--- src/rtl/btn_pkg.sv ---
// Shared definitions for the pushbutton conditioning path: FSM state codes and timer counts.
package btn_pkg;

  typedef enum logic [2:0] {
    INI     = 3'd0,
    WQ      = 3'd1,
    SCEN_ST = 3'd2,
    HOLD    = 3'd3,
    MCEN_ST = 3'd4,
    RPT     = 3'd5,
    WREL    = 3'd6
  } btn_state_t;

  // 100 MHz board timing
  localparam int DEF_CNT_W           = 27;
  localparam int DEF_DEBOUNCE_CYCLES = 1_000_000;
  localparam int DEF_HOLD_CYCLES     = 50_000_000;
  localparam int DEF_REPEAT_CYCLES   = 10_000_000;

  // Short counts so simulation reaches every timeout quickly
  localparam int SIM_CNT_W           = 8;
  localparam int SIM_DEBOUNCE_CYCLES = 4;
  localparam int SIM_HOLD_CYCLES     = 10;
  localparam int SIM_REPEAT_CYCLES   = 5;

endpackage

--- src/rtl/sync_2ff.sv ---
// Two-flop synchronizer for a single asynchronous board input.
module sync_2ff (
  input  logic Clk,
  input  logic reset,
  input  logic d,
  output logic q
);

  logic ff1;

  always_ff @(posedge Clk) begin
    if (reset) begin
      ff1 <= 1'b0;
      q   <= 1'b0;
    end else begin
      ff1 <= d;
      q   <= ff1;
    end
  end

endmodule

--- src/rtl/btn_debounce.sv ---
// Pushbutton conditioner: synchronize, debounce, single press pulse and optional auto-repeat.
// Auto-repeat is built only when BTN_DEBOUNCE_REPEAT_EN is defined; otherwise mcen mirrors scen.
module btn_debounce
  import btn_pkg::*;
#(
  parameter int CNT_W           = DEF_CNT_W,
  parameter int DEBOUNCE_CYCLES = DEF_DEBOUNCE_CYCLES,
  parameter int HOLD_CYCLES     = DEF_HOLD_CYCLES,
  parameter int REPEAT_CYCLES   = DEF_REPEAT_CYCLES
) (
  input  logic       Clk,
  input  logic       reset,
  input  logic       btn_in,
  output logic       db_out,
  output logic       scen,
  output logic       mcen,
  output logic [2:0] state_out
);

  if (DEBOUNCE_CYCLES < 1 || HOLD_CYCLES < 1 || REPEAT_CYCLES < 1) begin : g_bad_param
    $error("btn_debounce: cycle counts must be at least 1");
  end

  localparam logic [CNT_W-1:0] DB_LAST = CNT_W'(DEBOUNCE_CYCLES - 1);
`ifdef BTN_DEBOUNCE_REPEAT_EN
  localparam logic [CNT_W-1:0] HOLD_LAST = CNT_W'(HOLD_CYCLES - 1);
  localparam logic [CNT_W-1:0] RPT_LAST  = CNT_W'(REPEAT_CYCLES - 1);
`endif

  logic             btn_s;
  btn_state_t       state_q, state_d;
  logic [CNT_W-1:0] cnt;
  logic             cnt_run;

  sync_2ff u_sync (
    .Clk   (Clk),
    .reset (reset),
    .d     (btn_in),
    .q     (btn_s)
  );

  always_ff @(posedge Clk) begin
    if (reset) begin
      state_q <= INI;
      cnt     <= '0;
    end else begin
      state_q <= state_d;
      cnt     <= cnt_run ? cnt + CNT_W'(1) : '0;
    end
  end

  // cnt_run is raised only on paths that stay in the same state, so any
  // state change (and INI) clears the timer.
  always_comb begin
    state_d = INI;
    cnt_run = 1'b0;
    case (state_q)
      INI: state_d = btn_s ? WQ : INI;
      WQ: begin
        if (!btn_s)             state_d = INI;
        else if (cnt == DB_LAST) state_d = SCEN_ST;
        else begin
          state_d = WQ;
          cnt_run = 1'b1;
        end
      end
      SCEN_ST: state_d = HOLD;
`ifdef BTN_DEBOUNCE_REPEAT_EN
      HOLD: begin
        if (!btn_s)                state_d = WREL;
        else if (cnt == HOLD_LAST) state_d = MCEN_ST;
        else begin
          state_d = HOLD;
          cnt_run = 1'b1;
        end
      end
      MCEN_ST: state_d = RPT;
      RPT: begin
        if (!btn_s)               state_d = WREL;
        else if (cnt == RPT_LAST) state_d = MCEN_ST;
        else begin
          state_d = RPT;
          cnt_run = 1'b1;
        end
      end
`else
      // No timeout here, so the timer is left idle to avoid wrapping.
      HOLD: state_d = btn_s ? HOLD : WREL;
`endif
      WREL: begin
        if (btn_s)               state_d = HOLD;
        else if (cnt == DB_LAST) state_d = INI;
        else begin
          state_d = WREL;
          cnt_run = 1'b1;
        end
      end
      default: state_d = INI;
    endcase
  end

  assign db_out    = (state_q == SCEN_ST) || (state_q == HOLD) || (state_q == MCEN_ST) ||
                     (state_q == RPT) || (state_q == WREL);
  assign scen      = (state_q == SCEN_ST);
`ifdef BTN_DEBOUNCE_REPEAT_EN
  assign mcen      = (state_q == SCEN_ST) || (state_q == MCEN_ST);
`else
  assign mcen      = (state_q == SCEN_ST);
`endif
  assign state_out = state_q;

endmodule

--- config.mk ---
export PLATFORM = ihp-sg13g2
export DESIGN_NAME = btn_debounce
export DESIGN_NICKNAME = d
export VERILOG_FILES = /design/src/rtl/btn_pkg.sv /design/src/rtl/sync_2ff.sv /design/src/rtl/btn_debounce.sv
export SDC_FILE = /design/constraint.sdc
export NUM_CORES = 1
export LEC_CHECK = 0
export ABC_AREA = 1
export BUFFER_PORTS_ARGS = -buffer_cell sg13g2_buf_2
export CORE_UTILIZATION = 45
export DETAILED_ROUTE_END_ITERATION = 8
export GPL_ROUTABILITY_DRIVEN = 0
export GPL_TIMING_DRIVEN = 0
export SETUP_SLACK_MARGIN = 0.05
export SLEW_MARGIN = 30
export SYNTH_ARGS = -nofsm -noshare
export SYNTH_HDL_FRONTEND = slang
export SYNTH_SLANG_ARGS = --single-unit
--- constraint.sdc ---
create_clock -name Clk -period 3.1 [get_ports Clk]
set_clock_uncertainty 0.15 [all_clocks]
set_input_delay 0 -clock Clk [delete_from_list [all_inputs] [get_ports Clk]]
set_output_delay 0 -clock Clk [all_outputs]
set_load 0.01 [all_outputs]
==> results.toml, run 1 <==
[cts]
cts_tree = "built"
cts_root_buffer = "buf_4"
cts_max_path_buffers = 2
insertion_delay_ns = 0.22
clock_sinks = 32
numCtsBuffers = 9
post_cts_resized = 0
cts.clk_slew.worst_paths_ns = 0.04
htreeDepth = 3

[final_layout]
multi_input_area_um2 = 1032
fillers = 352
fin_nets = 247
finalNonFillerCells = 242
seq_area_um2 = 1568
antenna_cells = 0
fin_area_um2 = 3306
drive_above_1_share = 0.1033
area_growth_pct = 16.79
fin_util = 0.5555

[timing]
post-route-period-util = 0.6353
drv_fanout = 0
rsz0062_at_grt = "false"
tns_ns = 0
slew_viol_final = 0
max_freq_mhz = 507.8
layout_setup_ws_ns = 1.131
setup-violations-final = 0
period_minus_slack_ns = 1.969
hold_ws_ns = 0.1080
hold_viol_final = 0
worst_pin_slew_ns = 0.2647
relSlewSlack = 0.8944

[yosys]
synth_area_um2 = 2830
yosysSeqAreaShare = 0.5538
yosysWarnings = 1
syn_area_per_cell_um2 = 14.90
synth.area.top_cells = "dfrbpq_1, nor2_1, nor3_1"
ys_types = 20
ys_seq_elements = 32
synth_top_area_frac = 0.5538
yosys.area.top_type = "dfrbpq_1"
ys.flop_type = "dfrbpq_1"
syn_inst = 190

[die]
die_h_um = 114.3
core_area_um2 = 5951
ios = 9
die_area_um2 = 13070
die_x_um = 114.3
taps = 0
placementRows = 20
start_util = 0.4756

[global_route]
grt_start_max_net_pins = 9
grt_pass1_wl_um = 6408
grt_pass1_vias = 1235
antenna_found_initial = 0
gr-total-overflow = 0
grt.total_usage = 0.04648

[setup_path]
worstPathMaxFanout = 8
crit_type = "reg2reg"
reg2regPathDepth = 13
cp-start-kind = "register"
cp.required_ns = 3.05
end_kind = "register"
critPathArrivalTime_ns = 1.92

[routing]
dr.pass1.iters = 4
avgRoutedWirePerCell_um = 15.43
postRouteAntennaNets = 0
wl_um = 3733
avgViaCountPerCell = 5.087
num_vias = 1231
drc = 0
drtIter0Drc = 48

[placed_design]
place_hpwl_um = 2923
portBuffers = 8
dp_cells = 231
place_ws_ns = 1.106
place_area_um2 = 3143

[run]
cap_violations = 0

[pwr]
p_leak_nw = 171.1
power_density_nw_per_um2 = 231.9
fin_total_pwr_mw = 0.7668
peakVddDrop_mv = 3.722

[status]
status = "completed"

[min_path]
hold_class = "reg2reg"
hold_depth = 1
==> critical path, stage by stage, from the launching register on <==
cell,delay [ns]
dfrbpq_1,0.19
inv_1,0.06
nor4_1,0.20
inv_1,0.10
nor4_1,0.21
nand2_1,0.12
nand2_1,0.05
inv_1,0.06
nand2_1,0.04
a21oi_1,0.13
inv_1,0.12
buf_1,0.14
buf_1,0.20
nor3_1,0.08
==> final cells by class <==
cell class,count,share of cell area
multi-input combinational,117,0.3123
tie,32,0.07025
timing repair buffer,12,0.03622
buffer,3,0.006586
sequential,32,0.4742
clock buffer,9,0.03952
inverter,37,0.06092
==> cells in the final DEF (no fill, tap or decap), drive strengths merged, types with 5 or more instances in the layout <==
| cell type | netlist | layout |
|---|---|---|
| a21oi | 11 | 11 |
| buf | 3 | 22 |
| dfrbpq | 32 | 32 |
| inv | 37 | 37 |
| nand2 | 20 | 20 |
| nand3 | 5 | 5 |
| nand4 | 5 | 5 |
| nor2 | 35 | 35 |
| nor3 | 28 | 28 |
| nor4 | 5 | 5 |
| tiehi | 1 | 32 |
==> per-layer routing <==
metal   share of wire  wire [um]  vias to the layer above  global-route usage
Metal1              -          -                      709                   -
Metal2           0.54       2028                      513              0.1111
Metal3           0.45       1666                        9             0.07851
Metal4          0.010         38                        0                   0
Metal5              0          0                        -                   0
==> flip-flops by register name, summed over array words and instances (netlist names) <==
register and count:
cnt 27, state_out 3, u_sync.ff1 1, u_sync.q 1
==> timing repair <==
item | 4_1_cts | 5_1_grt
endpoints found under the hold margin | 12 | 0
setup buffers | 0 | 0
hold buffers | 2 | 0
==> synthesized netlist by cell type (2+ instances only) <==
library cell	instances
nand2_1	18
buf_1	3
nor4_1	5
nand2_2	2
nand3_1	5
nor3_1	24
inv_1	37
nor2b_1	3
nor3_2	4
dfrbpq_1	32
nand4_1	5
nor2_1	34
a21oi_1	11
==> kinds of logic (layout without fill, tap and decap cells) <==
| group | Yosys count | count (layout) | synth area share |
|---|---|---|---|
| AO/OA/AOI/OAI | 14 | 14 | 0.04808 |
| buffers and inverters | 40 | 61 | 0.07885 |
| flip-flops | 32 | 32 | 0.5538 |
| other | 1 | 32 | 0.002564 |
| AND/OR/NAND/NOR | 103 | 103 | 0.3167 |
==> worst paths after layout <==
path / to / slack, ns / from
min reg2reg: u_sync.q$_SDFF_PP0_ / 0.11 / u_sync.ff1$_SDFF_PP0_
max: cnt[15]$_SDFF_PP0_ / 1.13 / cnt[18]$_SDFF_PP0_
max reg2reg: cnt[15]$_SDFF_PP0_ / 1.13 / cnt[18]$_SDFF_PP0_
min: u_sync.q$_SDFF_PP0_ / 0.11 / u_sync.ff1$_SDFF_PP0_
==> power by group <==
group	switching, mW	internal [mW]
clock	0.0909	0.106
sequential	0.000658	0.560
combinational	0.00630	0.00334
total	0.0979	0.669
Note: power is estimated with default switching activity, not from simulation.
==> run 2: changes to the inputs <==
==> constraint.sdc (replaced) <==
create_clock -name Clk -period 2 [get_ports Clk]
set_clock_uncertainty 0.15 [all_clocks]
set_input_delay 0 -clock Clk [delete_from_list [all_inputs] [get_ports Clk]]
set_output_delay 0 -clock Clk [all_outputs]
set_load 0.01 [all_outputs]
==> results.toml, run 2 (same netlist as run 1, synthesis figures left out) <==
[final_layout]
largest_register = "cnt"
layout_commonest_cell = "inv_1"
largest_register_ffs = 27
area_growth_pct = 21.67
drive_above_1_share = 0.1462
antenna_cells = 0
fillers = 341
fin_nets = 258
layout_common_cells = "inv_1, nor2_1, tiehi, dfrbpq_1, nor3_1"
finalNonFillerCells = 253

[die]
die_x_um = 114.3
taps = 0
ios = 9
placementRows = 20
die_area_um2 = 13070
start_util = 0.4756
core_area_um2 = 5951
die_h_um = 114.3

[timing]
period_minus_slack_ns = 1.872
drv_fanout = 0
hold_viol_final = 0
worst_pin_slew_ns = 0.2624
rsz0062_at_grt = "true"
relSlewSlack = 0.8954
slew_viol_final = 0
post-route-period-util = 0.9358
setup-violations-final = 0
hold_ws_ns = 0.1083
max_freq_mhz = 534.3

[placed_design]
place_hpwl_um = 2923
dp_cells = 231
portBuffers = 8

[cts]
htreeDepth = 3
cts_tree = "built"
numCtsBuffers = 9
clock_sinks = 32
cts_max_path_buffers = 2
insertion_delay_ns = 0.22
cts_root_buffer = "buf_4"
cts.clk_slew.worst_paths_ns = 0.04

[setup_path]
cp-start-kind = "register"
crit_chain = "nand3_1 -> nor3_2 -> nand4_1 -> nor3_2 -> nand4_1 -> buf_4 -> nor3_2 -> nand3_1 -> buf_1 -> nand2_1 -> a21oi_1"
reg2regPathDepth = 11
end_kind = "register"
cp.required_ns = 1.95
worstPathMaxFanout = 6
critPathArrivalTime_ns = 1.83
cpMaxStageDelayCell = "nand4_1"
critical_path.max_stage_delay_ns = 0.22
cpMostUsedCell = "nor3_2"
crit_type = "reg2reg"

[pwr]
power_density_nw_per_um2 = 345.5
peakVddDrop_mv = 5.956
fin_total_pwr_mw = 1.190
p_leak_nw = 165.5

[global_route]
grt.total_usage = 0.04672
grt_util_metal3 = 0.07880
grt_start_max_net_pins = 9
grt.metal4_usage = 0
gr-total-overflow = 0
grt_pass1_wl_um = 6458
grt_busiest_layer = "Metal2"
grt_pass1_vias = 1246
antenna_found_initial = 0
grt.metal2_usage = 0.1118

[routing]
avgRoutedWirePerCell_um = 15.47
num_vias = 1284
avgViaCountPerCell = 5.075
drtIter0Drc = 51
drc = 0
postRouteAntennaNets = 0
wl_um = 3915
dr.pass1.iters = 4

[min_path]
hold_class = "reg2reg"
hold_depth = 1

[status]
status = "completed"

[run]
cap_violations = 0
## run 2: changes by cell type in the layout (fill, tap and decap cells not counted), moves of 2 or more
cell	delta
nor4_2	+2
dfrbpq_1	-2
buf_1	+8
dfrbpq_2	+2
buf_2	+2
nor4_1	-2
## run 2: stage by stage
stage | setup TNS, ns | setup WS [ns] | utilization | area, um2
after floorplan | 0 | 0.3590 | - | 3055
after global placement | 0 | 0.01936 | 0.5256 | 3128
after detailed placement | 0 | 0.006286 | 0.5280 | 3143
after CTS | 0 | 0.08767 | 0.5637 | 3355
after global routing | -0.07342 | -0.02445 | 0.5787 | 3444
final | 0 | 0.1283 | 0.5787 | 3444
## run 2: where the power goes
group	internal (mW)	switching [mW]	total, mW
sequential	0.868	0.00102	0.869
clock	0.164	0.142	0.306
combinational	0.00524	0.00997	0.0152
## run 2: worst paths after layout
check                              from                   to  slack (ns)
setup / recovery      cnt[0]$_SDFF_PP0_   cnt[25]$_SDFF_PP0_        0.13
hold / removal    u_sync.ff1$_SDFF_PP0_  u_sync.q$_SDFF_PP0_        0.11
setup reg to reg      cnt[0]$_SDFF_PP0_   cnt[25]$_SDFF_PP0_        0.13
hold reg to reg   u_sync.ff1$_SDFF_PP0_  u_sync.q$_SDFF_PP0_        0.11
## run 2: timing repair
item | CTS | global route
endpoints found under the hold margin | 12 | 0
setup buffers | 4 | 7
endpoints found under the setup margin | 19 | 23
resized for setup | 2 | 9
hold buffers | 2 | 0
pin swaps | 2 | 8
## run 2: per-layer routing
metal | part of all wire | wire (um)
Metal2 | 0.55 | 2148
Metal3 | 0.44 | 1735
Metal4 | 0.0079 | 31
Metal5 | 0 | 0
## run 2: cell type report
type / instances / area (um2) / share of cell area
Sequential cell: 32 / 1571 / 0.4563
Tie cell: 32 / 232.2 / 0.06744
Buffer: 3 / 21.77 / 0.006322
Clock buffer: 9 / 130.6 / 0.03793
Multi-Input combinational cell: 117 / 1074 / 0.3119
Inverter: 37 / 203.2 / 0.05901
Timing Repair Buffer: 23 / 210.5 / 0.06112
## run 2: critical path: cells and delay by family (launching register included)
family | cells | cell delay, ns
AND/OR/NAND/NOR | 8 | 1.17
flip-flops | 1 | 0.19
buffers and inverters | 2 | 0.21
AO/OA/AOI/OAI | 1 | 0.03
==> run 3: changes to the inputs <==
--- a/config.mk
+++ b/config.mk
@@ -7,10 +7,14 @@
 export LEC_CHECK = 0
 export ABC_AREA = 1
 export BUFFER_PORTS_ARGS = -buffer_cell sg13g2_buf_2
-export CORE_UTILIZATION = 45
+export CELL_PAD_IN_SITES_DETAIL_PLACEMENT = 1
+export CELL_PAD_IN_SITES_GLOBAL_PLACEMENT = 1
+export CORE_MARGIN = 25
+export CORE_UTILIZATION = 40
 export DETAILED_ROUTE_END_ITERATION = 8
 export GPL_ROUTABILITY_DRIVEN = 0
 export GPL_TIMING_DRIVEN = 0
+export PLACE_DENSITY_LB_ADDON = 0.1
 export SETUP_SLACK_MARGIN = 0.05
 export SLEW_MARGIN = 30
 export SYNTH_ARGS = -nofsm -noshare
==> results.toml, run 3 (same netlist as run 1, synthesis figures left out) <==
[status]
status = "completed"

[pwr]
pwr-share-comb = 0.013
pwr-share-clk = 0.260
power_density_nw_per_um2 = 345.0
pwr-share-seq = 0.727
peakVddDrop_mv = 1.549
switching_share = 0.1317
p_int_mw = 1.037
p_leak_nw = 178.0
switchingPower_mw = 0.1573

[global_route]
grt_pass1_wl_um = 8028
grt_pass1_vias = 1374
gr-total-overflow = 0
grt.total_usage = 0.04071
antenna_found_initial = 0
grt_start_max_net_pins = 9

[setup_path]
crit_chain = "nand3_1 -> nor3_2 -> nand4_1 -> nor3_2 -> nand4_1 -> buf_4 -> nor3_2 -> buf_1 -> nand4_1 -> nand2_1 -> nor2b_2"
path_depth = 11
end_kind = "register"
reg2reg_slack_ns = 0.16
cp.required_ns = 1.96
cpMaxStageDelayCell = "dfrbpq_2"
path_buf_inv = 2
worstPathMaxFanout = 5
critical_path.max_stage_delay_ns = 0.20
crit_type = "reg2reg"
cp_top_family = "simple AND/OR/NAND/NOR gates"
r2r_start = "cnt[0]$_SDFF_PP0_"
worst_r2r_endpoint = "cnt[26]$_SDFF_PP0_"
critPathArrivalTime_ns = 1.80
cp-start-kind = "register"
reg2regPathDepth = 11

[timing]
rsz0062_at_grt = "true"
max_freq_mhz = 542.7
setup-violations-final = 0
layout_setup_ws_ns = 0.1572
hold_viol_final = 0
slew_viol_final = 0
relSlewSlack = 0.9099
period_minus_slack_ns = 1.843
drv_fanout = 0
tns_ns = 0
post-route-period-util = 0.9214
worst_pin_slew_ns = 0.2259

[cts]
cts_tree = "built"
insertion_delay_ns = 0.22
cts_max_path_buffers = 2
clock_sinks = 32
numCtsBuffers = 9
cts.clk_slew.worst_paths_ns = 0.04
htreeDepth = 3
cts_root_buffer = "buf_4"

[placed_design]
portBuffers = 8
place_ws_ns = -0.09405
dp_cells = 231
place_area_um2 = 3143
place_hpwl_um = 3797

[run]
cap_violations = 0

[final_layout]
finalNonFillerCells = 256
largest_register = "cnt"
fin_area_um2 = 3462
fin_nets = 261
layout_commonest_cell = "inv_1"
drive_above_1_share = 0.1406
area_growth_pct = 22.31
layout_common_cells = "inv_1, nor2_1, tiehi, dfrbpq_1, nor3_1"
antenna_cells = 0
largest_register_ffs = 27
fin_util = 0.5222

[routing]
postRouteAntennaNets = 0
drc = 0
num_vias = 1313
dr.pass1.iters = 4
drtIter0Drc = 46
wl_um = 4976
avgViaCountPerCell = 5.129
avgRoutedWirePerCell_um = 19.44

[die]
ios = 9
die_x_um = 134.1
die_h_um = 134.1
die_area_um2 = 17990
core_area_um2 = 6630
taps = 0
start_util = 0.4269
placementRows = 21

[min_path]
hold_depth = 1
hold_path_end = "u_sync.q$_SDFF_PP0_"
hold_class = "reg2reg"
holdCritStartpoint = "u_sync.ff1$_SDFF_PP0_"
## run 3: worst max path at each step
| stage | from | slack (ns) | end |
|---|---|---|---|
| 3_3_place_gp | cnt[0]$_SDFF_PP0_ | 0.04 | cnt[26]$_SDFF_PP0_ |
| 6_report | cnt[0]$_SDFF_PP0_ | 0.16 | cnt[26]$_SDFF_PP0_ |
| 5_1_grt | cnt[0]$_SDFF_PP0_ | -0.005 | cnt[26]$_SDFF_PP0_ |
| 4_1_cts | cnt[0]$_SDFF_PP0_ | 0.07 | cnt[12]$_SDFF_PP0_ |
| 3_5_place_dp | cnt[18]$_SDFF_PP0_ | -0.09 | cnt[15]$_SDFF_PP0_ |
| 2_1_floorplan | cnt[0]$_SDFF_PP0_ | 0.36 | cnt[26]$_SDFF_PP0_ |
## run 3: what timing repair did
item / CTS / global route
pin swaps: 2 / 7
hold buffers: 2 / 0
setup buffers: 3 / 11
gates resized for setup: 3 / 7
endpoints found under the hold margin: 9 / 0
setup endpoints to repair: 21 / 23
## run 3: layout make-up
type,count,area [um2]
Sequential cell,32,1571
Tie cell,32,232.2
Buffer,3,21.77
Fill cell,495,3168
Inverter,37,203.2
Timing Repair Buffer,26,232.2
Multi-Input combinational cell,117,1070
Clock buffer,9,130.6
## run 3: routing by layer
metal | track usage | part of all wire | vias up | wire length (um)
Metal1 | - | - | 738 | -
Metal2 | 0.1095 | 0.61 | 565 | 3052
Metal3 | 0.05920 | 0.37 | 10 | 1856
Metal4 | 0 | 0.013 | 0 | 67
Metal5 | 0 | 0 | - | 0
## run 3: per-stage QoR
step                      total power [mW]  hold slack [ns]
final                                1.194           0.1113
after global routing                 1.240           0.1233
after CTS                            1.205           0.1146
after detailed placement            0.8898        -0.004268
after global placement              0.8894        -0.009271
after floorplan                     0.8866         -0.09722
## run 3: power by group through the flow
stage | Combinational [mW] | Clock (mW) | Sequential (mW)
5_1_grt | 0.0179 | 0.355 | 0.867
3_5_place_dp | 0.0121 | 0 | 0.878
4_1_cts | 0.0144 | 0.323 | 0.868
2_1_floorplan | 0.00895 | 0 | 0.878
3_3_place_gp | 0.0117 | 0 | 0.878
6_report | 0.0158 | 0.310 | 0.868
